$ cat src/rtl/note_sequencer_if.sv
// Note command bus between the SPI receiver and the note sequencer.
// master: cmdValid/cmdTune/cmdVol/cmdDur out, cmdReady in; slave mirrors.
interface note_sequencer_if;
    logic        cmdValid;
    logic [15:0] cmdTune;
    logic [7:0]  cmdVol;
    logic [15:0] cmdDur;
    logic        cmdReady;

    modport master (
        output cmdValid,
        output cmdTune,
        output cmdVol,
        output cmdDur,
        input  cmdReady
    );

    modport slave (
        input  cmdValid,
        input  cmdTune,
        input  cmdVol,
        input  cmdDur,
        output cmdReady
    );
endinterface

$ cat src/rtl/note_sequencer.sv
// Note sequencer: FIFO of {tune, vol, dur} commands played back-to-back
// with a linear attack/release envelope, timed by the sample-rate tick.
// Ports: clk, reset (async active-low), tick, flush, cmd (slave bus),
// tuneWord/volume to the wave generator, busy, overflow (sticky).
module note_sequencer #(
    parameter int DEPTH     = 4,
    parameter int RAMP_STEP = 8
) (
    input  logic               clk,
    input  logic               reset,
    input  logic               tick,
    input  logic               flush,
    note_sequencer_if.slave    cmd,
    output logic [15:0]        tuneWord,
    output logic [7:0]         volume,
    output logic               busy,
    output logic               overflow
);
    localparam int AW = $clog2(DEPTH);
    localparam int CW = AW + 1;

    typedef enum logic [1:0] {
        IDLE,
        ATTACK,
        SUSTAIN,
        RELEASE
    } stateT;

    // Reset asserts asynchronously, releases after two clk edges.
    logic [1:0] rstSync;
    logic       rstN;

    always_ff @(posedge clk or negedge reset) begin
        if (!reset) rstSync <= 2'b00;
        else        rstSync <= {rstSync[0], 1'b1};
    end

    assign rstN = rstSync[1];

    logic [39:0]   mem [DEPTH];
    logic [AW-1:0] wrPtr;
    logic [AW-1:0] rdPtr;
    logic [CW-1:0] count;
    logic          full;
    logic          empty;
    logic          push;
    logic          drop;
    logic          pop;
    logic [15:0]   headTune;
    logic [7:0]    headVol;
    logic [15:0]   headDur;

    assign full         = (count == CW'(DEPTH));
    assign empty        = (count == '0);
    assign cmd.cmdReady = ~full;
    assign push         = cmd.cmdValid & ~full & ~flush;
    assign drop         = cmd.cmdValid & full & ~flush;
    assign headTune     = mem[rdPtr][39:24];
    assign headVol      = mem[rdPtr][23:16];
    assign headDur      = mem[rdPtr][15:0];

    always_ff @(posedge clk) begin
        if (push) mem[wrPtr] <= {cmd.cmdTune, cmd.cmdVol, cmd.cmdDur};
    end

    always_ff @(posedge clk or negedge rstN) begin
        if (!rstN) begin
            wrPtr    <= '0;
            rdPtr    <= '0;
            count    <= '0;
            overflow <= 1'b0;
        end else if (flush) begin
            wrPtr <= '0;
            rdPtr <= '0;
            count <= '0;
        end else begin
            if (push) wrPtr <= wrPtr + 1'b1;
            if (pop)  rdPtr <= rdPtr + 1'b1;
            count <= count + CW'(push) - CW'(pop);
            if (drop) overflow <= 1'b1;
        end
    end

    stateT       state;
    stateT       stateNext;
    logic [7:0]  target;
    logic [7:0]  targetNext;
    logic [15:0] durCnt;
    logic [15:0] durNext;
    logic [7:0]  volNext;
    logic [15:0] tuneNext;
    logic [8:0]  upSum;

    // 9-bit sum so the attack step clamps at target instead of wrapping.
    assign upSum = {1'b0, volume} + 9'(RAMP_STEP);

    always_ff @(posedge clk or negedge rstN) begin
        if (!rstN) begin
            state    <= IDLE;
            volume   <= '0;
            tuneWord <= '0;
            target   <= '0;
            durCnt   <= '0;
        end else begin
            state    <= stateNext;
            volume   <= volNext;
            tuneWord <= tuneNext;
            target   <= targetNext;
            durCnt   <= durNext;
        end
    end

    always_comb begin
        stateNext  = state;
        volNext    = volume;
        tuneNext   = tuneWord;
        targetNext = target;
        durNext    = durCnt;
        pop        = 1'b0;
        unique case (state)
            IDLE: begin
                if (!empty && !flush) begin
                    pop        = 1'b1;
                    stateNext  = ATTACK;
                    tuneNext   = headTune;
                    targetNext = headVol;
                    durNext    = headDur;
                    volNext    = '0;
                end
            end
            ATTACK: begin
                if (flush) begin
                    stateNext = RELEASE;
                end else if (tick) begin
                    if (upSum >= {1'b0, target}) begin
                        volNext   = target;
                        stateNext = SUSTAIN;
                    end else begin
                        volNext = upSum[7:0];
                    end
                end
            end
            SUSTAIN: begin
                if (flush) begin
                    stateNext = RELEASE;
                end else if (tick) begin
                    if (durCnt == '0) stateNext = RELEASE;
                    else              durNext   = durCnt - 1'b1;
                end
            end
            RELEASE: begin
                if (tick) begin
                    if (volume <= 8'(RAMP_STEP)) begin
                        volNext   = '0;
                        tuneNext  = '0;
                        stateNext = IDLE;
                    end else begin
                        volNext = volume - 8'(RAMP_STEP);
                    end
                end
            end
            default: stateNext = IDLE;
        endcase
    end

    assign busy = (state != IDLE) | ~empty;
endmodule

$ cat src/flat_wrapper.sv
// flat-port wrapper written by rule: the top's interface ports become plain ports
module note_sequencer_flat 
#(
    parameter int DEPTH     = 4,
    parameter int RAMP_STEP = 8
)
  (clk, reset, tick, flush, tuneWord, volume, busy, overflow, cmd_cmdValid, cmd_cmdTune, cmd_cmdVol, cmd_cmdDur, cmd_cmdReady);
  note_sequencer_if cmd_i ();
  input  logic clk;
  input  logic reset;
  input  logic tick;
  input  logic flush;
  output logic [15:0] tuneWord;
  output logic [7:0] volume;
  output logic busy;
  output logic overflow;
  input wire logic [$bits(cmd_i.cmdValid)-1:0] cmd_cmdValid;
  input wire logic [$bits(cmd_i.cmdTune)-1:0] cmd_cmdTune;
  input wire logic [$bits(cmd_i.cmdVol)-1:0] cmd_cmdVol;
  input wire logic [$bits(cmd_i.cmdDur)-1:0] cmd_cmdDur;
  output wire logic [$bits(cmd_i.cmdReady)-1:0] cmd_cmdReady;
  assign cmd_i.cmdValid = cmd_cmdValid;
  assign cmd_i.cmdTune = cmd_cmdTune;
  assign cmd_i.cmdVol = cmd_cmdVol;
  assign cmd_i.cmdDur = cmd_cmdDur;
  assign cmd_cmdReady = cmd_i.cmdReady;
  note_sequencer #(.DEPTH(DEPTH), .RAMP_STEP(RAMP_STEP)) u_core (.clk(clk), .reset(reset), .tick(tick), .flush(flush), .cmd(cmd_i), .tuneWord(tuneWord), .volume(volume), .busy(busy), .overflow(overflow));
endmodule
$ cat config.mk
export PLATFORM = ihp-sg13g2
export DESIGN_NAME = note_sequencer_flat
export DESIGN_NICKNAME = d
export VERILOG_FILES = /design/src/rtl/note_sequencer_if.sv /design/src/rtl/note_sequencer.sv /design/src/flat_wrapper.sv
export SDC_FILE = /design/constraint.sdc
export NUM_CORES = 1
export LEC_CHECK = 0
export BUFFER_PORTS_ARGS = -buffer_cell sg13g2_buf_2
export CORE_AREA = 18 18 278 346
export DETAILED_ROUTE_END_ITERATION = 16
export DIE_AREA = 0 0 296 364
export PLACE_DENSITY = 0.45
export REMOVE_ABC_BUFFERS = 1
export SLEW_MARGIN = 20
export SYNTH_ARGS = -nofsm -noshare
export SYNTH_HDL_FRONTEND = slang
export SYNTH_SLANG_ARGS = --single-unit
$ cat constraint.sdc
create_clock -name clk -period 3.9 [get_ports clk]
set_input_delay 0.195 -clock clk [delete_from_list [all_inputs] [get_ports clk]]
set_output_delay 0.195 -clock clk [all_outputs]
set_load 0.01 [all_outputs]
$ cat ihp-sg13g2_excerpts/config.mk
# Some lines of ihp-sg13g2/config.mk
# A value set with ?= is a default, which the design's own settings replace.
export DONT_USE_CELLS += \
sg13g2_lgcp_1 \
sg13g2_sighold \
sg13g2_slgcp_1 \
sg13g2_dfrbp_2
export CORE_MARGIN ?= 17.5
export PLACE_DENSITY ?= 0.65
export MIN_ROUTING_LAYER    ?= Metal2
export MAX_ROUTING_LAYER    ?= Metal5
$ cat ihp-sg13g2_excerpts/tech.lef
# Some lines of ihp-sg13g2/lef/sg13g2_tech.lef
LAYER Metal2
  TYPE ROUTING ;
  DIRECTION VERTICAL ;
  PITCH 0.48 ;
  WIDTH 0.20 ;
END Metal2
LAYER Metal3
  TYPE ROUTING ;
  DIRECTION HORIZONTAL ;
  PITCH 0.42 ;
  WIDTH 0.20 ;
END Metal3
LAYER Metal4
  TYPE ROUTING ;
  DIRECTION VERTICAL ;
  PITCH 0.48 ;
  WIDTH 0.20 ;
END Metal4
LAYER Metal5
  TYPE ROUTING ;
  DIRECTION HORIZONTAL ;
  PITCH 0.42 ;
  WIDTH 0.20 ;
END Metal5
# Some lines of ihp-sg13g2/lef/sg13g2_stdcell.lef
SITE CoreSite
  CLASS CORE ;
  SIZE 0.48 BY 3.78 ;
END CoreSite
$ cat ihp-sg13g2_excerpts/setRC.tcl
# Some lines of ihp-sg13g2/setRC.tcl
# Resistance in kohm and capacitance in pF, per um of wire. Final timing uses extracted values instead.
set_layer_rc -layer Metal2 -resistance 2.53519E-03 -capacitance 1.69121E-04
set_layer_rc -layer Metal3 -resistance 1.54329E-03 -capacitance 1.82832E-04
set_layer_rc -layer Metal4 -resistance 6.31424E-04 -capacitance 1.66454E-04
set_layer_rc -layer Metal5 -resistance 6.84051E-04 -capacitance 8.57431E-05
set_wire_rc -signal -resistance 2.07259E-03 -capacitance 1.73072E-04
set_wire_rc -clock -resistance 2.48603E-03 -capacitance 1.44812E-04
$ cat ihp-sg13g2_excerpts/cells.lib
/* Excerpt of the cell library that the flow read, with its values unchanged. Cells: for some kinds
   of gate, the type with the most total area after synthesis (run 1). It also covers part of the
   worst setup path after synthesis (run 1). Some of that path's arcs have their delay table, with
   only the index points near the path's slews and loads. Of an arc's conditions, only those that
   set its delay on the path are kept. Everything else is left out. */
/* ihp-sg13g2/lib/sg13g2_stdcell_typ_1p20V_25C.lib */
library (sg13g2_stdcell_typ_1p20V_25C) {
  delay_model : table_lookup;
  capacitive_load_unit (1,pf);
  leakage_power_unit : "1pW";
  time_unit : "1ns";
  voltage_unit : "1V";
  input_threshold_pct_fall : 50;
  input_threshold_pct_rise : 50;
  nom_temperature : 25;
  nom_voltage : 1.2;
  output_threshold_pct_fall : 50;
  output_threshold_pct_rise : 50;
  slew_lower_threshold_pct_fall : 20;
  slew_lower_threshold_pct_rise : 20;
  slew_upper_threshold_pct_fall : 80;
  slew_upper_threshold_pct_rise : 80;
  operating_conditions (sg13g2_stdcell_typ_1p20V_25C) {
    process : 1;
    temperature : 25;
    voltage : 1.2;
  }
  lu_table_template (TIMING_DELAY_7x7ds1) {
    variable_1 : input_net_transition;
    variable_2 : total_output_net_capacitance;
  }
  cell (sg13g2_a22oi_1) {
    area : 10.8486;
    pin (Y) {
      direction : "output";
      function : "!((A1*A2)+(B1*B2))";
      timing () {
        related_pin : "A1";
        timing_sense : negative_unate;
        timing_type : combinational;
        when : "(A2 * B1)";
        cell_rise (TIMING_DELAY_7x7ds1) {
          index_1 ("0.0186, 0.0966");
          index_2 ("0.001, 0.0234, 0.039");
          values ( \
            "0.0540753, 0.18555, 0.275741", \
            "0.082028, 0.218856, 0.30942" \
          );
        }
      }
    }
    pin (A1) {
      direction : "input";
      capacitance : 0.00310361;
    }
    pin (A2) {
      direction : "input";
      capacitance : 0.00309569;
    }
    pin (B1) {
      direction : "input";
      capacitance : 0.00303787;
    }
    pin (B2) {
      direction : "input";
      capacitance : 0.00301539;
    }
  }
  cell (sg13g2_buf_2) {
    area : 9.072;
    cell_leakage_power : 181.545;
    pin (X) {
      direction : "output";
      function : "A";
    }
    pin (A) {
      direction : "input";
      capacitance : 0.00261926;
    }
  }
  cell (sg13g2_buf_8) {
    area : 23.5872;
    pin (X) {
      direction : "output";
      function : "A";
      timing () {
        related_pin : "A";
        timing_sense : positive_unate;
        timing_type : combinational;
        cell_fall (TIMING_DELAY_7x7ds1) {
          index_1 ("0.0186, 0.0966, 0.174");
          index_2 ("0.001, 0.1872");
          values ( \
            "0.0630408, 0.128584", \
            "0.100198, 0.166951", \
            "0.124937, 0.193854" \
          );
        }
      }
    }
    pin (A) {
      direction : "input";
      capacitance : 0.00856578;
    }
  }
  cell (sg13g2_dfrbpq_1) {
    area : 48.9888;
    cell_leakage_power : 510.516;
    pin (Q) {
      direction : "output";
      function : "IQ";
      timing () {
        related_pin : "CLK";
        timing_sense : non_unate;
        timing_type : rising_edge;
        cell_fall (TIMING_DELAY_7x7ds1) {
          index_1 ("0.0186, 0.0966");
          index_2 ("0.001, 0.0234, 0.039");
          values ( \
            "0.154285, 0.209118, 0.243731", \
            "0.191894, 0.246853, 0.281603" \
          );
        }
      }
    }
    pin (CLK) {
      direction : "input";
      capacitance : 0.00276968;
    }
    pin (D) {
      direction : "input";
      capacitance : 0.00141962;
    }
    pin (RESET_B) {
      direction : "input";
      capacitance : 0.00508666;
    }
    ff (IQ,IQN) {
      clear : "RESET_B'";
      clocked_on : "CLK";
      next_state : "D";
    }
  }
  cell (sg13g2_mux2_1) {
    area : 18.144;
    cell_leakage_power : 246.339;
    pin (X) {
      direction : "output";
      function : "(!S*A0)+(S*A1)";
    }
    pin (A0) {
      direction : "input";
      capacitance : 0.00278055;
    }
    pin (A1) {
      direction : "input";
      capacitance : 0.00288461;
    }
    pin (S) {
      direction : "input";
      capacitance : 0.00505031;
    }
  }
  cell (sg13g2_nand2_1) {
    area : 7.2576;
    cell_leakage_power : 81.2456;
    pin (Y) {
      direction : "output";
      function : "!(A*B)";
    }
    pin (A) {
      direction : "input";
      capacitance : 0.00288593;
    }
    pin (B) {
      direction : "input";
      capacitance : 0.00297812;
    }
  }
  cell (sg13g2_nor4_2) {
    area : 21.7728;
    pin (Y) {
      direction : "output";
      function : "!(A+B+C+D)";
      timing () {
        related_pin : "C";
        timing_sense : negative_unate;
        timing_type : combinational;
        cell_rise (TIMING_DELAY_7x7ds1) {
          index_1 ("0.0186, 0.0966");
          index_2 ("0.001, 0.0468, 0.078");
          values ( \
            "0.0914896, 0.366506, 0.550948", \
            "0.115165, 0.392629, 0.577629" \
          );
        }
      }
    }
    pin (A) {
      direction : "input";
      capacitance : 0.00575888;
    }
    pin (B) {
      direction : "input";
      capacitance : 0.00571716;
    }
    pin (C) {
      direction : "input";
      capacitance : 0.00567206;
    }
    pin (D) {
      direction : "input";
      capacitance : 0.00553397;
    }
  }
  cell (sg13g2_o21ai_1) {
    area : 9.072;
    cell_leakage_power : 126.64;
    pin (Y) {
      direction : "output";
      function : "!((A1+A2)*B1)";
    }
    pin (A1) {
      direction : "input";
      capacitance : 0.00337155;
    }
    pin (A2) {
      direction : "input";
      capacitance : 0.0033406;
    }
    pin (B1) {
      direction : "input";
      capacitance : 0.00320963;
    }
  }
}
* Word-level counts from Yosys, hierarchy flattened
Memories as Yosys holds them, arrays and structs flattened.
Index checks and enable logic that the tools add are counted.
Widths: inputs -> output; s select.
** Word-level totals
- Memories :: 1
- Input port bits :: 45
- Output and inout port bits :: 27
- RAM bits :: 160
- Flip-flop bits (word level) :: 60
** Memory list
- u_core.mem :: words 4, width 40, read ports 1, clocked after Yosys merged registers in 0, wr ports 1, RTL line note_sequencer.sv:40 : logic [39:0] mem [DEPTH];
** Operators by class
- Order comparisons :: 2
- $add $sub $neg :: 7
- Bitwise logic cells :: 8
- Multiplexer cells :: 35
- Reduce and logical (&&, ||, !) cells :: 18
- Eq/ne operators :: 16
** Operator list (count)
- $mux 16 :: 7
- $pmux 16 s2 :: 2
- $mux 8 :: 6
- $mux 2 :: 13
- $pmux 8 s3 :: 1
- $logic_not 16->1 :: 1
- $sub 16x1->16 const B :: 1
- $ne 2x2->1 const B :: 6
- $reduce_and 5->1 :: 2
- $reduce_bool 2->1 :: 5
- $add 8x4->9 const B :: 1
- $ge 9x8->1 :: 1
- $le 8x4->1 const B :: 1
- $pmux 2 s4 :: 1
- $sub 8x4->8 const B :: 1
- $reduce_and 7->1 :: 1
- $ne 3x2->1 const B :: 2
- $ne 3x3->1 const B :: 2
- $add 2x1->2 const B :: 2
- $and 1x1->1 :: 4
- $eq 2x2->1 const B :: 2
- $mux 1 :: 4
- $ne 2x1->1 const B :: 2
- $reduce_and 2->1 :: 2
- other kinds (13) :: 16

* Depth between registers and ports, before layout
Gate-level depths: netlist (run 1).
- Word-level depth :: 7
- Mapped depth :: 11
- Depth with buffers taken out :: 6

* Worst setup path after synthesis (run 1)
OpenSTA, ideal clock, no wires.
- Path kind :: reg2reg
- Start point :: register u_core.durCnt[0]
- End point :: register u_core.durCnt[9]
- Stages on the path, launching flop included :: 11
- Library setup time :: 128 ps
- Buffers on the path :: 5
- Slack :: 2524 ps
- Required time :: 3772 ps
- Period minus slack after synthesis :: 1376 ps
- Arrival time :: 1247 ps
- Path through :: dfrbpq_1 > buf_8 > or4_1 > buf_4 > nor4_2 > nand3b_1 > a21o_1 > buf_2 > buf_4 > buf_4 > a22oi_1
** On the way
- Word-level cells in the longest chain between the ends :: 5
- Elaborated cells on any way between the ends :: 8
- Those cells by class :: 1 x add/sub; 1 x eq/ne; 4 x mux; 2 x reduce/logical
** RTL lines
- from (decl) :: RTL line note_sequencer.sv:88 : logic [15:0] durCnt;
- from (signal assigned) :: RTL line note_sequencer.sv:109 : durCnt <= durNext;
- $sub 16x1->16 :: RTL line note_sequencer.sv:148 : else durNext = durCnt - 1'b1;
- $mux 16 :: RTL line note_sequencer.sv:147 : if (durCnt == '0) stateNext = RELEASE;
- $mux 16 :: RTL line note_sequencer.sv:146 : end else if (tick) begin
- $mux 16 :: RTL line note_sequencer.sv:144 : if (flush) begin
- $pmux 16 s2 :: RTL line note_sequencer.sv:120 : unique case (state)
Parallel ways exist; a longest one is shown, timed or not. The select of a mux whose other input is x is not followed.
A chain may end at the register's enable or synchronous reset.

* Worst setup path after layout (run 1)
- Start point :: register u_core.count[0]
- End point :: memory u_core.mem[1][25]
** On the way
- Word-level cells in the longest chain between the ends :: 6
** RTL lines
- from (decl) :: RTL line note_sequencer.sv:43 : logic [CW-1:0] count;
- from (signal assigned) :: RTL line note_sequencer.sv:79 : count <= count + CW'(push) - CW'(pop);
- $eq 3x3->1 :: RTL line note_sequencer.sv:53 : assign full = (count == CW'(DEPTH));
- $not 1->1 :: RTL line note_sequencer.sv:56 : assign push = cmd.cmdValid & ~full & ~flush;
- $and 1x1->1 (2 in series) :: RTL line note_sequencer.sv:56
- $mux 1 :: RTL line note_sequencer.sv:63 : if (push) mem[wrPtr] <= {cmd.cmdTune, cmd.cmdVol, cmd.cmdDur};
- $mux 1 (not written as such) :: RTL line note_sequencer.sv:63
- to (decl) :: RTL line note_sequencer.sv:40
Every way passes these cells.

* Use of the excerpt's cells after synthesis (run 1)
** Instances and area
- dfrbpq_1 :: count 220, area of all instances 10777.5 µm²
- mux2_1 :: count 167, area of all instances 3030.0 µm²
- o21ai_1 :: count 67, area of all instances 607.8 µm²
- nand2_1 :: count 63, area of all instances 457.2 µm²
- buf_2 :: count 36, area of all instances 326.6 µm²
- a22oi_1 :: count 11, area of all instances 119.3 µm²
- nor4_2 :: count 3, area of all instances 65.3 µm²
- buf_8 :: count 1, area of all instances 23.6 µm²
- types not in the excerpt (27) :: count 284, area of all instances 3828.4 µm²
- all cells :: count 852, area of all instances 19235.9 µm²

* Slew, load and delay along the worst setup path after synthesis (run 1)
OpenSTA, ideal clock, no wires.
** Launch
- Path kind :: reg2reg
- Clock arrival at the launching flip-flop :: 0.0000 ns
** Arcs
- dfrbpq_1 :: pins CLK -> Q, edge in and out rise -> fall, input slew 0.0000 ns, fanout 1, load capacitance 0.0084 pF, arc delay 0.1635 ns, output arrival 0.1635 ns
- buf_8 :: pins A -> X, edge in and out fall -> fall, input slew 0.0358 ns, fanout 7, load capacitance 0.0195 pF, arc delay 0.0778 ns, output arrival 0.2412 ns
- or4_1 :: pins A -> X, edge in and out fall -> fall, input slew 0.0235 ns, fanout 1, load capacitance 0.0036 pF, arc delay 0.1978 ns, output arrival 0.4391 ns
- buf_4 :: pins A -> X, edge in and out fall -> fall, input slew 0.0438 ns, fanout 6, load capacitance 0.0234 pF, arc delay 0.0902 ns, output arrival 0.5292 ns
- nor4_2 :: pins C -> Y, edge in and out fall -> rise, input slew 0.0334 ns, fanout 3, load capacitance 0.0096 pF, arc delay 0.1480 ns, output arrival 0.6772 ns
- nand3b_1 :: pins B -> Y, edge in and out rise -> fall, input slew 0.1449 ns, fanout 2, load capacitance 0.0057 pF, arc delay 0.1240 ns, output arrival 0.8012 ns
- a21o_1 :: pins A1 -> X, edge in and out fall -> fall, input slew 0.0872 ns, fanout 1, load capacitance 0.0026 pF, arc delay 0.1228 ns, output arrival 0.9240 ns
- buf_2 :: pins A -> X, edge in and out fall -> fall, input slew 0.0268 ns, fanout 3, load capacitance 0.0111 pF, arc delay 0.0785 ns, output arrival 1.0025 ns
- buf_4 :: pins A -> X, edge in and out fall -> fall, input slew 0.0306 ns, fanout 10, load capacitance 0.0305 pF, arc delay 0.0887 ns, output arrival 1.0912 ns
- buf_4 :: pins A -> X, edge in and out fall -> fall, input slew 0.0382 ns, fanout 10, load capacitance 0.0307 pF, arc delay 0.0925 ns, output arrival 1.1837 ns
- a22oi_1 :: pins A1 -> Y, edge in and out fall -> rise, input slew 0.0385 ns, fanout 1, load capacitance 0.0014 pF, arc delay 0.0636 ns, output arrival 1.2474 ns
** End of the path
- Arrival time :: 1.2474 ns
- Required time :: 3.7717 ns
- Slack :: 2.5244 ns

==> impl_metrics.prom, run 1 <==
# TYPE chip_impl_metric gauge
chip_impl_info{name="status",value="complete, no violations"} 1
chip_impl_metric{name="wirelength",unit="um"} 36800
chip_impl_info{name="clock_tree.root_cell",value="sg13g2_buf_16"} 1
chip_impl_metric{name="vias_per_cell",unit=""} 6.02
chip_impl_metric{name="grt_antenna_before_repair",unit=""} 0
chip_impl_metric{name="ant_nets",unit=""} 0
chip_impl_metric{name="postLayoutSetupSlackWorst",unit="ps"} 1800
chip_impl_metric{name="via_count_of_the_first_global_routing_pass",unit=""} 7652
chip_impl_metric{name="grt_util_all_layers",unit="%"} 4.54
chip_impl_metric{name="ioPinCount",unit=""} 72
chip_impl_metric{name="syn_avg_cell_area",unit="um2"} 22.6
chip_impl_metric{name="gp_congestion",unit=""} 0.471
chip_impl_metric{name="finalMaxSlewViolations",unit=""} 0
chip_impl_metric{name="placement_rows",unit=""} 86
chip_impl_info{name="rr_startpoint",value="u_core.count[0]$_DFF_PN0_"} 1
chip_impl_metric{name="place_ws",unit="ps"} 1720
chip_impl_metric{name="slew_headroom",unit="%"} 71.1
chip_impl_metric{name="final.min_clock_period",unit="ps"} 2100
chip_impl_metric{name="tapcell.inserted",unit=""} 0
chip_impl_metric{name="max-vdd-ir-drop",unit="V"} 0.00410
chip_impl_metric{name="yosysSeqAreaShare",unit="%"} 56.0
chip_impl_metric{name="antennaDiodeCount",unit=""} 0
chip_impl_metric{name="clkSlewWorstSetupHoldPaths",unit="ps"} 30
chip_impl_metric{name="r2r_slack",unit="ps"} 1800
chip_impl_metric{name="dr.first_iter.drc_count",unit=""} 234
chip_impl_metric{name="grt_first_pass_wirelength",unit="um"} 56800
chip_impl_info{name="r2r_end",value="u_core.mem[1][25]$_DFFE_PP_"} 1
chip_impl_metric{name="power-per-cell-area",unit="nW/um2"} 334
chip_impl_metric{name="drt-wirelength-per-cell",unit="um"} 32.8
chip_impl_metric{name="htree_levels",unit=""} 2
chip_impl_metric{name="yosysWarningCount",unit=""} 1
chip_impl_info{name="launch_point_of_the_critical_path",value="u_core.count[0]$_DFF_PN0_"} 1
chip_impl_metric{name="worst-endpoint-arrival",unit="ps"} 2230
chip_impl_metric{name="postSynthCellCount",unit=""} 852
chip_impl_metric{name="post-route-drc-count",unit=""} 0
chip_impl_metric{name="ctsHoldBuffers",unit=""} 0
chip_impl_metric{name="timing.setup.tns",unit="ps"} 0
chip_impl_metric{name="syn-cell-area",unit="um2"} 19200
chip_impl_metric{name="io_buffers",unit=""} 71
chip_impl_metric{name="cts_made_buffers",unit=""} 33
chip_impl_metric{name="tightest_slew",unit="ps"} 725
chip_impl_metric{name="max_clock_freq",unit="GHz"} 0.476
chip_impl_metric{name="critical_path.max_fanout",unit=""} 8
chip_impl_metric{name="layout.nets",unit=""} 1170
chip_impl_metric{name="ff_latch_area",unit="um2"} 10800
chip_impl_info{name="hold_class",value="primary input to async pin"} 1
chip_impl_info{name="crit_path_end",value="u_core.mem[1][25]$_DFFE_PP_"} 1
chip_impl_metric{name="start_util",unit="%"} 22.8
chip_impl_metric{name="die-area",unit="um2"} 108000
chip_impl_metric{name="die_width",unit="um"} 296
chip_impl_metric{name="timing.max_cap.violations",unit=""} 0
chip_impl_metric{name="chipHeight",unit="um"} 364
chip_impl_metric{name="synth.ff_latch_count",unit=""} 220
chip_impl_metric{name="cts_resized",unit=""} 0
chip_impl_info{name="grt_setup_unrepaired",value="no"} 1
chip_impl_metric{name="post_cts.repair.setup_buffers",unit=""} 0
chip_impl_metric{name="grt-ovfl-total",unit=""} 0
chip_impl_metric{name="reg2regPathDepth",unit=""} 8
chip_impl_metric{name="final-hold-violation-count",unit=""} 0
chip_impl_metric{name="min_period_over_period",unit="%"} 53.9
chip_impl_metric{name="required",unit="ps"} 4030
chip_impl_metric{name="grt_start_max_net_pins",unit=""} 9
chip_impl_info{name="crit_type",value="flip-flop to flip-flop"} 1
chip_impl_metric{name="dp.final_hpwl",unit="um"} 27900
chip_impl_metric{name="leakage",unit="nW"} 3990
chip_impl_metric{name="synth_cell_type_count",unit=""} 35
chip_impl_metric{name="core-area",unit="um2"} 84400
chip_impl_metric{name="clkSinkCount",unit=""} 220
chip_impl_metric{name="final_layout_size_suffix_gt1_share",unit="%"} 9.88
chip_impl_metric{name="worstSkewPairLatency",unit="ps"} 260
chip_impl_info{name="critical_path.startpoint_type",value="flip-flop"} 1
chip_impl_info{name="cts_tree",value="done"} 1
chip_impl_metric{name="via_count",unit=""} 6763
chip_impl_metric{name="layout.filler_cells",unit=""} 5645
chip_impl_metric{name="clock_path_buffers",unit=""} 3
chip_impl_info{name="setup.worst_path.end_class",value="flip-flop"} 1
chip_impl_metric{name="area_growth",unit="%"} 16.9
chip_impl_metric{name="finalSetupViolCount",unit=""} 0
chip_impl_metric{name="multiInputGateArea",unit="um2"} 7710
chip_impl_metric{name="timing.clock.skew",unit="ps"} 10.7
chip_impl_metric{name="drt_pass1_iterations",unit=""} 4
chip_impl_metric{name="max_fanout_violation_count",unit=""} 0
## worst min-delay path by stage
stage	to	depth (start not counted)	start
finish	u_core.rstSync[0]$_DFF_PN0_	1	reset
CTS	u_core.rstSync[0]$_DFF_PN0_	1	reset
global placement	u_core.rstSync[1]$_DFF_PN0_	0	u_core.rstSync[0]$_DFF_PN0_
detailed placement	u_core.rstSync[1]$_DFF_PN0_	0	u_core.rstSync[0]$_DFF_PN0_
global route	u_core.rstSync[0]$_DFF_PN0_	1	reset
floorplan	u_core.rstSync[1]$_DFF_PN0_	0	u_core.rstSync[0]$_DFF_PN0_
## final cells by class
class                   count  area share (%)
flip-flops and latches    220            47.9
repair buffers            151            5.45
clock buffers              33            6.66
inverters                  19           0.460
clock inverters             1          0.0484
multi-input cells         539            34.3
tie cells                 161            5.20
## placed cells by master (no fill, tap or decap)
master / synthesis / final
sg13g2_mux4_1: 40 / 40
sg13g2_xnor2_1: 5 / 5
sg13g2_or2_1: 7 / 7
sg13g2_inv_1: 19 / 19
sg13g2_o21ai_1: 67 / 67
sg13g2_a21oi_1: 21 / 21
sg13g2_nand3_1: 22 / 22
sg13g2_nor2_2: 1 / 1
sg13g2_and4_1: 2 / 2
sg13g2_nor2_1: 26 / 26
sg13g2_nor3_2: 1 / 1
sg13g2_a221oi_1: 6 / 6
sg13g2_nand4_1: 13 / 13
sg13g2_nor2b_1: 7 / 7
sg13g2_nand3b_1: 5 / 5
sg13g2_or4_1: 4 / 4
sg13g2_tiehi: 1 / 161
sg13g2_a21o_1: 12 / 12
sg13g2_nand2b_1: 14 / 14
sg13g2_mux2_1: 167 / 167
sg13g2_and3_1: 3 / 3
sg13g2_nand2_1: 63 / 63
sg13g2_nor3_1: 13 / 13
sg13g2_buf_1: 32 / 80
sg13g2_nor4_2: 3 / 3
sg13g2_xor2_1: 4 / 4
sg13g2_a21oi_2: 1 / 1
sg13g2_nor4_1: 5 / 5
sg13g2_or3_1: 3 / 3
sg13g2_inv_4: 0 / 1
sg13g2_a22oi_1: 11 / 11
sg13g2_and2_1: 13 / 13
sg13g2_buf_16: 0 / 33
sg13g2_dfrbpq_1: 220 / 220
sg13g2_buf_2: 36 / 71
## metrics by stage
| stage | instance area, um2 | std cells | hold slack, ps | utilization [%] | power, W |
|---|---|---|---|---|---|
| 2_1_floorplan | 19800 | 939 | 184 | - | 0.00517 |
| 3_3_place_gp | 21000 | 1090 | 186 | 24.9 | 0.00563 |
| 6_report | 22500 | 1124 | 118 | 26.6 | 0.00751 |
| 5_1_grt | 22500 | 1124 | 73.2 | 26.6 | 0.00787 |
| 4_1_cts | 22500 | 1124 | 83.4 | 26.6 | 0.00758 |
| 3_5_place_dp | 21000 | 1090 | 184 | 24.9 | 0.00564 |
## logic make-up (layout without fill, tap and decap cells)
family          count (synthesis)  after routing  share of synthesized area, %
flops                         220            220                          56.0
mux                           207            207                          23.7
simple gates                  205            205                          9.62
compound gates                118            118                          6.09
buf+inv                        92            204                          3.87
xor+xnor                        9              9                         0.679
other cells                     1            161                        0.0377
## synthesized netlist by cell type
library cell	number	share of area, %
sg13g2_dfrbpq_1	220	56
sg13g2_mux2_1	167	16
sg13g2_o21ai_1	67	3.2
sg13g2_nand2_1	63	2.4
sg13g2_mux4_1	40	7.9
sg13g2_buf_2	36	1.7
sg13g2_buf_1	32	1.2
sg13g2_nor2_1	26	0.98
sg13g2_nand3_1	22	1.0
sg13g2_a21oi_1	21	0.99
sg13g2_inv_1	19	0.54
sg13g2_nand2b_1	14	0.66
sg13g2_and2_1	13	0.61
sg13g2_nand4_1	13	0.74
sg13g2_nor3_1	13	0.61
sg13g2_a21o_1	12	0.79
sg13g2_a22oi_1	11	0.62
sg13g2_nor2b_1	7	0.33
sg13g2_or2_1	7	0.33
sg13g2_a221oi_1	6	0.45
sg13g2_nand3b_1	5	0.33
sg13g2_nor4_1	5	0.28
sg13g2_xnor2_1	5	0.38
sg13g2_buf_4	4	0.30
sg13g2_or4_1	4	0.30
sg13g2_xor2_1	4	0.30
sg13g2_and3_1	3	0.20
sg13g2_nor4_2	3	0.34
sg13g2_or3_1	3	0.20
sg13g2_and4_1	2	0.15
sg13g2_a21oi_2	1	0.075
sg13g2_buf_8	1	0.12
sg13g2_nor2_2	1	0.057
sg13g2_nor3_2	1	0.085
sg13g2_tiehi	1	0.038
## report_power, final
part / internal [W] / switching, W
Clock: 0.00123 / 0.000676
Combinational: 0.000686 / 0.000678
Sequential: 0.00395 / 0.000275
Total: 0.00587 / 0.00163
## critical path, cell delays in order, from the launching register on
cell and delay, ps:
sg13g2_dfrbpq_1 270, sg13g2_nand2b_1 140, sg13g2_o21ai_1 200, sg13g2_inv_1 90, sg13g2_nand2_1 90, sg13g2_nor2_1 420, sg13g2_buf_1 280, sg13g2_buf_1 270
sg13g2_mux2_1 220
## sequential cells by signal, indices dropped and copies added, names as in the netlist
name	cells
u_core.rstSync	2
u_core.count	3
u_core.overflow	1
u_core.volume	8
u_core.target	8
u_core.wrPtr	2
u_core.rdPtr	2
u_core.mem	160
u_core.state	2
u_core.tuneWord	16
u_core.durCnt	16
## metal layers
layer   track usage (%)  vias to the layer above  routed length [um]
Metal3             8.03                       43               18200
Metal1                -                     3676                   -
Metal4                0                        2                 294
Metal2             10.4                     3042               18300
Metal5                0                        -                   3
Power figures use the tool's default switching activity.
==> inputs of run 2 (changes only) <==
Settings changed: PLACE_DENSITY 0.45 to 0.47.
Clock period 3.9 ns to 1.9 ns, I/O delays scaled along.
==> impl_metrics.prom, run 2 (same netlist as run 1, synthesis figures left out) <==
# TYPE chip_impl_metric gauge
chip_impl_info{name="crit_type",value="flip-flop to flip-flop"} 1
chip_impl_metric{name="layout.filler_cells",unit=""} 5584
chip_impl_metric{name="final_layout_size_suffix_gt1_share",unit="%"} 12.0
chip_impl_metric{name="placement_rows",unit=""} 86
chip_impl_metric{name="grt-ovfl-total",unit=""} 0
chip_impl_metric{name="clock_path_buffers",unit=""} 3
chip_impl_metric{name="max_fanout_violation_count",unit=""} 0
chip_impl_info{name="hp-start",value="cmd_cmdDur[8]"} 1
chip_impl_metric{name="post_cts.repair.setup_buffers",unit=""} 0
chip_impl_metric{name="timing.max_cap.violations",unit=""} 0
chip_impl_metric{name="cts_made_buffers",unit=""} 33
chip_impl_metric{name="finalMaxSlewViolations",unit=""} 0
chip_impl_metric{name="ctsHoldBuffers",unit=""} 1
chip_impl_info{name="critical_path.startpoint_type",value="flip-flop"} 1
chip_impl_metric{name="tightest_slew",unit="ps"} 340
chip_impl_metric{name="drt_pass1_iterations",unit=""} 4
chip_impl_metric{name="wirelength",unit="um"} 36900
chip_impl_metric{name="max_clock_freq",unit="GHz"} 0.586
chip_impl_metric{name="reg2regPathDepth",unit=""} 8
chip_impl_metric{name="timing.clock.skew",unit="ps"} 5.56
chip_impl_info{name="hold_class",value="primary input to flip-flop"} 1
chip_impl_metric{name="grt_start_max_net_pins",unit=""} 9
chip_impl_metric{name="chipHeight",unit="um"} 364
chip_impl_metric{name="tapcell.inserted",unit=""} 0
chip_impl_metric{name="drt-wirelength-per-cell",unit="um"} 32.3
chip_impl_metric{name="core-area",unit="um2"} 84400
chip_impl_metric{name="required",unit="ps"} 2030
chip_impl_metric{name="clkSinkCount",unit=""} 220
chip_impl_metric{name="p_total",unit="W"} 0.0155
chip_impl_metric{name="critical_path.max_fanout",unit=""} 8
chip_impl_metric{name="intPower",unit="W"} 0.0121
chip_impl_metric{name="flip_flop_count_of_the_largest_register_all_copies_and_words_added",unit=""} 160
chip_impl_metric{name="gp_congestion",unit=""} 0.475
chip_impl_metric{name="worstSkewPairLatency",unit="ps"} 250
chip_impl_metric{name="finalSetupViolCount",unit=""} 0
chip_impl_metric{name="via_count",unit=""} 6900
chip_impl_metric{name="die-area",unit="um2"} 108000
chip_impl_info{name="grt_setup_unrepaired",value="no"} 1
chip_impl_metric{name="slew_headroom",unit="%"} 86.4
chip_impl_info{name="launch_point_of_the_critical_path",value="u_core.durCnt[0]$_DFFE_PN0P_"} 1
chip_impl_metric{name="dr.first_iter.drc_count",unit=""} 217
chip_impl_info{name="cts_tree",value="done"} 1
chip_impl_metric{name="p_clk_share",unit="%"} 25.4
chip_impl_info{name="rr_startpoint",value="u_core.durCnt[0]$_DFFE_PN0P_"} 1
chip_impl_metric{name="r2r_slack",unit="ps"} 190
chip_impl_info{name="registers.top_by_ff_count",value="u_core.mem"} 1
chip_impl_metric{name="min_period_over_period",unit="%"} 89.8
chip_impl_metric{name="power.share.sequential",unit="%"} 56.2
chip_impl_metric{name="io_buffers",unit=""} 71
chip_impl_info{name="r2r_end",value="u_core.durCnt[7]$_DFFE_PN0P_"} 1
chip_impl_metric{name="ioPinCount",unit=""} 72
chip_impl_metric{name="grt_util_all_layers",unit="%"} 4.44
chip_impl_metric{name="grt_first_pass_wirelength",unit="um"} 55100
chip_impl_metric{name="worst-endpoint-arrival",unit="ps"} 1830
chip_impl_metric{name="smallest_hold_slack",unit="ps"} 57.3
chip_impl_metric{name="die_width",unit="um"} 296
chip_impl_metric{name="leakage",unit="nW"} 3980
chip_impl_metric{name="switching_share",unit="%"} 21.8
chip_impl_metric{name="final.min_clock_period",unit="ps"} 1710
chip_impl_metric{name="cts_resized",unit=""} 0
chip_impl_metric{name="power.net_switching",unit="W"} 0.00338
chip_impl_metric{name="dp.final_hpwl",unit="um"} 27400
chip_impl_info{name="status",value="complete, no violations"} 1
chip_impl_metric{name="via_count_of_the_first_global_routing_pass",unit=""} 7633
chip_impl_metric{name="pwr-share-comb",unit="%"} 18.4
chip_impl_info{name="crit_path_end",value="u_core.durCnt[7]$_DFFE_PN0P_"} 1
chip_impl_metric{name="layout.nets",unit=""} 1189
chip_impl_metric{name="max-vdd-ir-drop",unit="V"} 0.00715
chip_impl_info{name="layout_common_cells",value="sg13g2_dfrbpq_1 (220), sg13g2_mux2_1 (167), sg13g2_tiehi (161)"} 1
chip_impl_metric{name="grt_antenna_before_repair",unit=""} 0
chip_impl_metric{name="power-per-cell-area",unit="nW/um2"} 680
chip_impl_metric{name="area_growth",unit="%"} 18.3
chip_impl_metric{name="clkSlewWorstSetupHoldPaths",unit="ps"} 30
chip_impl_info{name="largest_registers",value="u_core.mem x160, u_core.durCnt x16, u_core.tuneWord x16"} 1
chip_impl_metric{name="htree_levels",unit=""} 2
chip_impl_info{name="clock_tree.root_cell",value="sg13g2_buf_16"} 1
chip_impl_info{name="setup.worst_path.end_class",value="flip-flop"} 1
chip_impl_metric{name="antennaDiodeCount",unit=""} 0
chip_impl_metric{name="ant_nets",unit=""} 0
chip_impl_metric{name="vias_per_cell",unit=""} 6.04
chip_impl_info{name="layout.cells.most_common",value="sg13g2_dfrbpq_1"} 1
chip_impl_metric{name="start_util",unit="%"} 22.8
chip_impl_metric{name="final-hold-violation-count",unit=""} 0
chip_impl_metric{name="post-route-drc-count",unit=""} 0
[run 2: cell types whose count changed in the layout (fill, tap and decap cells not counted)]
| cell | delta |
|---|---|
| sg13g2_buf_8 | +3 |
| sg13g2_dlygate4sd3_1 | +1 |
| sg13g2_buf_4 | +4 |
| sg13g2_buf_1 | -8 |
| sg13g2_buf_2 | +19 |
[run 2: how the worst min path moves through the flow]
stage                                  endpoint  slack (ps)  cells past startpoint
floorplan             u_core.count[2]$_DFF_PN0_         150                      1
global placement    u_core.rstSync[1]$_DFF_PN0_         190                      0
detailed placement  u_core.rstSync[1]$_DFF_PN0_         180                      0
CTS                  u_core.mem[1][9]$_DFFE_PP_          20                      2
global route         u_core.mem[3][7]$_DFFE_PP_          10                      2
finish               u_core.mem[1][8]$_DFFE_PP_          60                      2
[run 2: per-layer routing]
| metal | track usage, % | vias up | wire, um |
|---|---|---|---|
| Metal5 | 0 | - | 0 |
| Metal4 | 0 | 0 | 201 |
| Metal3 | 7.72 | 45 | 17700 |
| Metal2 | 10.3 | 3140 | 19000 |
| Metal1 | - | 3715 | - |
[run 2: critical path: stages (launching register included)]
cell and delay (ps):
sg13g2_dfrbpq_1 220, sg13g2_or4_1 320, sg13g2_nor4_2 190, sg13g2_nand3b_1 190, sg13g2_a21o_1 240, sg13g2_buf_1 180
sg13g2_buf_1 120, sg13g2_o21ai_1 50, sg13g2_a22oi_1 80
[run 2: area by class of cell]
cell class | instances | area [um2] | area share [%]
multi-input combinational | 539 | 7710 | 33.9
sequential | 220 | 10800 | 47.4
clock buffer | 33 | 1500 | 6.58
timing repair buffer | 170 | 1480 | 6.52
clock inverter | 1 | 10.9 | 0.0479
inverter | 19 | 103 | 0.455
tie | 161 | 1170 | 5.14
[run 2: power groups by stage]
stage	clock network (W)	registers [W]	logic, W
after floorplan	0	0.00867	0.00195
after global placement	0	0.00875	0.00287
after detailed placement	0	0.00876	0.00286
after CTS	0.00402	0.00871	0.00288
after global routing	0.00420	0.00883	0.00316
final	0.00394	0.00869	0.00285
[run 2: metrics by stage]
stage                     setup TNS [ps]  cell area, um2  cells  utilization [%]  setup slack (ps)
after CTS                              0           22700   1143             26.9               197
after global placement                 0           21200   1108             25.1               253
after global routing                   0           22700   1143             26.9              56.4
after floorplan                  -114560           19800    939                -             -1000
after detailed placement               0           21200   1108             25.1               204
final                                  0           22700   1143             26.9               195
==> inputs of run 3 (changes only) <==
Settings changed: CORE_AREA 18 18 278 346 to 20 20 280 348, DIE_AREA 0 0 296 364 to 0 0 300 368.
==> impl_metrics.prom, run 3 (same netlist as run 1, synthesis figures left out) <==
# TYPE chip_impl_metric gauge
chip_impl_metric{name="die-area",unit="um2"} 110000
chip_impl_metric{name="drt-wirelength-per-cell",unit="um"} 32.4
chip_impl_metric{name="place_ws",unit="ps"} 169
chip_impl_info{name="layout_common_cells",value="sg13g2_dfrbpq_1 (220), sg13g2_mux2_1 (167), sg13g2_tiehi (161)"} 1
chip_impl_metric{name="grt_antenna_before_repair",unit=""} 0
chip_impl_metric{name="timing.max_cap.violations",unit=""} 0
chip_impl_metric{name="final.min_clock_period",unit="ps"} 1700
chip_impl_metric{name="routed-wl-metal4",unit="um"} 300
chip_impl_info{name="crit_type",value="flip-flop to flip-flop"} 1
chip_impl_info{name="hold_class",value="primary input to flip-flop"} 1
chip_impl_info{name="registers.top_by_ff_count",value="u_core.mem"} 1
chip_impl_metric{name="post_cts.repair.setup_buffers",unit=""} 0
chip_impl_info{name="layout.cells.most_common",value="sg13g2_dfrbpq_1"} 1
chip_impl_info{name="clock_tree.root_cell",value="sg13g2_buf_16"} 1
chip_impl_metric{name="max-vdd-ir-drop",unit="V"} 0.00746
chip_impl_metric{name="cts_resized",unit=""} 0
chip_impl_metric{name="max_clock_freq",unit="GHz"} 0.590
chip_impl_info{name="cts_tree",value="done"} 1
chip_impl_metric{name="multiInputGateArea",unit="um2"} 7710
chip_impl_metric{name="area_growth",unit="%"} 18.3
chip_impl_info{name="grt_setup_unrepaired",value="no"} 1
chip_impl_metric{name="layout.filler_cells",unit=""} 5599
chip_impl_metric{name="htree_levels",unit=""} 2
chip_impl_metric{name="placement_rows",unit=""} 86
chip_impl_metric{name="max_fanout_violation_count",unit=""} 0
chip_impl_metric{name="worstSkewPairLatency",unit="ps"} 250
chip_impl_info{name="hp-start",value="cmd_cmdDur[15]"} 1
chip_impl_metric{name="chipHeight",unit="um"} 368
chip_impl_metric{name="power-per-cell-area",unit="nW/um2"} 679
chip_impl_metric{name="ant_nets",unit=""} 0
chip_impl_metric{name="gp_congestion",unit=""} 0.481
chip_impl_info{name="routed.top_layer",value="Metal5"} 1
chip_impl_metric{name="required",unit="ps"} 2030
chip_impl_metric{name="antennaDiodeCount",unit=""} 0
chip_impl_metric{name="drt_pass1_iterations",unit=""} 5
chip_impl_metric{name="cts_made_buffers",unit=""} 33
chip_impl_metric{name="grt_first_pass_wirelength",unit="um"} 55900
chip_impl_metric{name="timing.clock.skew",unit="ps"} 8.78
chip_impl_info{name="largest_registers",value="u_core.mem x160, u_core.durCnt x16, u_core.tuneWord x16"} 1
chip_impl_metric{name="smallest_hold_slack",unit="ps"} 57.1
chip_impl_info{name="worstPathCellList",value="or4_1 > nor4_2 > nand3b_1 > a21o_1 > buf_2 > buf_1 > a21oi_1 > a21oi_1"} 1
chip_impl_metric{name="timing.setup.tns",unit="ps"} 0
chip_impl_info{name="status",value="complete, no violations"} 1
chip_impl_metric{name="metal3_wirelength",unit="um"} 17800
chip_impl_metric{name="r2r_slack",unit="ps"} 200
chip_impl_metric{name="finalCoreUtilization",unit="%"} 27.0
chip_impl_info{name="cpMaxStageDelayCell",value="sg13g2_or4_1"} 1
chip_impl_metric{name="via_count",unit=""} 7005
chip_impl_metric{name="min_period_over_period",unit="%"} 89.3
chip_impl_metric{name="vias_per_cell",unit=""} 6.12
chip_impl_metric{name="flip_flop_count_of_the_largest_register_all_copies_and_words_added",unit=""} 160
chip_impl_metric{name="metal2_length",unit="um"} 19000
chip_impl_metric{name="tightest_slew",unit="ps"} 796
chip_impl_info{name="critical_path.most_common_cell",value="sg13g2_a21oi_1"} 1
chip_impl_metric{name="tapcell.inserted",unit=""} 0
chip_impl_metric{name="postLayoutSetupSlackWorst",unit="ps"} 204
chip_impl_metric{name="clkSinkCount",unit=""} 220
chip_impl_metric{name="grt_start_max_net_pins",unit=""} 9
chip_impl_metric{name="start_util",unit="%"} 22.8
chip_impl_metric{name="ctsHoldBuffers",unit=""} 2
chip_impl_info{name="sink_of_the_worst_hold_path",value="u_core.mem[3][15]$_DFFE_PP_"} 1
chip_impl_metric{name="worst_path_largest_cell_delay",unit="ps"} 320
chip_impl_info{name="critical_path.startpoint_type",value="flip-flop"} 1
chip_impl_info{name="setup.worst_path.end_class",value="flip-flop"} 1
chip_impl_metric{name="grt_util_all_layers",unit="%"} 4.37
chip_impl_metric{name="clock_path_buffers",unit=""} 3
chip_impl_metric{name="dr.first_iter.drc_count",unit=""} 292
chip_impl_metric{name="critical_path.max_fanout",unit=""} 8
chip_impl_metric{name="post-route-drc-count",unit=""} 0
chip_impl_metric{name="wirelength",unit="um"} 37100
chip_impl_metric{name="dp.final_hpwl",unit="um"} 28000
chip_impl_metric{name="grt-ovfl-total",unit=""} 0
chip_impl_metric{name="slew_headroom",unit="%"} 68.2
chip_impl_metric{name="layout.nets",unit=""} 1190
chip_impl_metric{name="ff_latch_area",unit="um2"} 10800
chip_impl_metric{name="leakage",unit="nW"} 3980
chip_impl_metric{name="die_width",unit="um"} 300
chip_impl_metric{name="whs_path_depth",unit=""} 2
chip_impl_metric{name="io_buffers",unit=""} 71
chip_impl_info{name="r2r_end",value="u_core.durCnt[12]$_DFFE_PN0P_"} 1
chip_impl_metric{name="finalSetupViolCount",unit=""} 0
chip_impl_metric{name="placed_cell_area",unit="um2"} 21200
chip_impl_metric{name="finalMaxSlewViolations",unit=""} 0
chip_impl_metric{name="ioPinCount",unit=""} 72
chip_impl_metric{name="final_layout_size_suffix_gt1_share",unit="%"} 12.0
chip_impl_metric{name="clkSlewWorstSetupHoldPaths",unit="ps"} 30
chip_impl_metric{name="via_count_of_the_first_global_routing_pass",unit=""} 7703
chip_impl_metric{name="worst-endpoint-arrival",unit="ps"} 1820
chip_impl_metric{name="final-hold-violation-count",unit=""} 0
chip_impl_info{name="rr_startpoint",value="u_core.durCnt[0]$_DFFE_PN0P_"} 1
chip_impl_metric{name="reg2regPathDepth",unit=""} 8
chip_impl_metric{name="final_cell_area",unit="um2"} 22800
chip_impl_metric{name="core-area",unit="um2"} 84400
[run 3: cell count changes in the layout (fill, tap and decap cells not counted)]
cell	previous run	this run
sg13g2_dlygate4sd3_1	1	2
sg13g2_buf_2	90	91
sg13g2_buf_8	3	2
[run 3: how the worst max path moves through the flow]
| stage | start | cells past startpoint | endpoint |
|---|---|---|---|
| final | u_core.durCnt[0]$_DFFE_PN0P_ | 8 | u_core.durCnt[12]$_DFFE_PN0P_ |
| after global routing | flush | 8 | u_core.mem[2][14]$_DFFE_PP_ |
| after CTS | u_core.count[1]$_DFF_PN0_ | 6 | u_core.tuneWord[12]$_DFFE_PN0P_ |
| after detailed placement | u_core.count[0]$_DFF_PN0_ | 6 | u_core.tuneWord[0]$_DFFE_PN0P_ |
| after global placement | u_core.count[1]$_DFF_PN0_ | 6 | u_core.tuneWord[8]$_DFFE_PN0P_ |
| after floorplan | u_core.count[0]$_DFF_PN0_ | 4 | u_core.mem[0][0]$_DFFE_PP_ |
[run 3: worst max-delay path: cells and delay by family (launching register included)]
| family | cells | cell delay, ps |
|---|---|---|
| buffers and inverters | 2 | 300 |
| AO/OA/AOI/OAI | 3 | 350 |
| AND/OR/NAND/NOR | 3 | 700 |
| flip-flops | 1 | 220 |
[run 3: report_power, final]
| group | internal, W | switching [W] | total, W |
|---|---|---|---|
| combinational | 0.00145 | 0.00140 | 0.00285 |
| clock | 0.00253 | 0.00136 | 0.00390 |
| sequential | 0.00812 | 0.000587 | 0.00870 |
[run 3: layout make-up]
| cell class | instances | share of cell area (%) |
|---|---|---|
| tie | 161 | 5.14 |
| multi-input combinational | 539 | 33.9 |
| inverter | 19 | 0.455 |
| sequential | 220 | 47.4 |
| clock inverter | 1 | 0.0479 |
| clock buffer | 33 | 6.58 |
| timing repair buffer | 171 | 6.53 |
[run 3: routing by layer]
| layer | track usage [%] | vias up |
|---|---|---|
| Metal3 | 7.64 | 83 |
| Metal2 | 10.1 | 3207 |
| Metal4 | 0 | 2 |
| Metal1 | - | 3713 |
| Metal5 | 0 | - |
[run 3: stage by stage]
step           power [W]  std cells
3_5_place_dp      0.0116       1108
4_1_cts           0.0156       1144
5_1_grt           0.0162       1144
3_3_place_gp      0.0116       1108
6_report          0.0154       1144
2_1_floorplan     0.0106        939
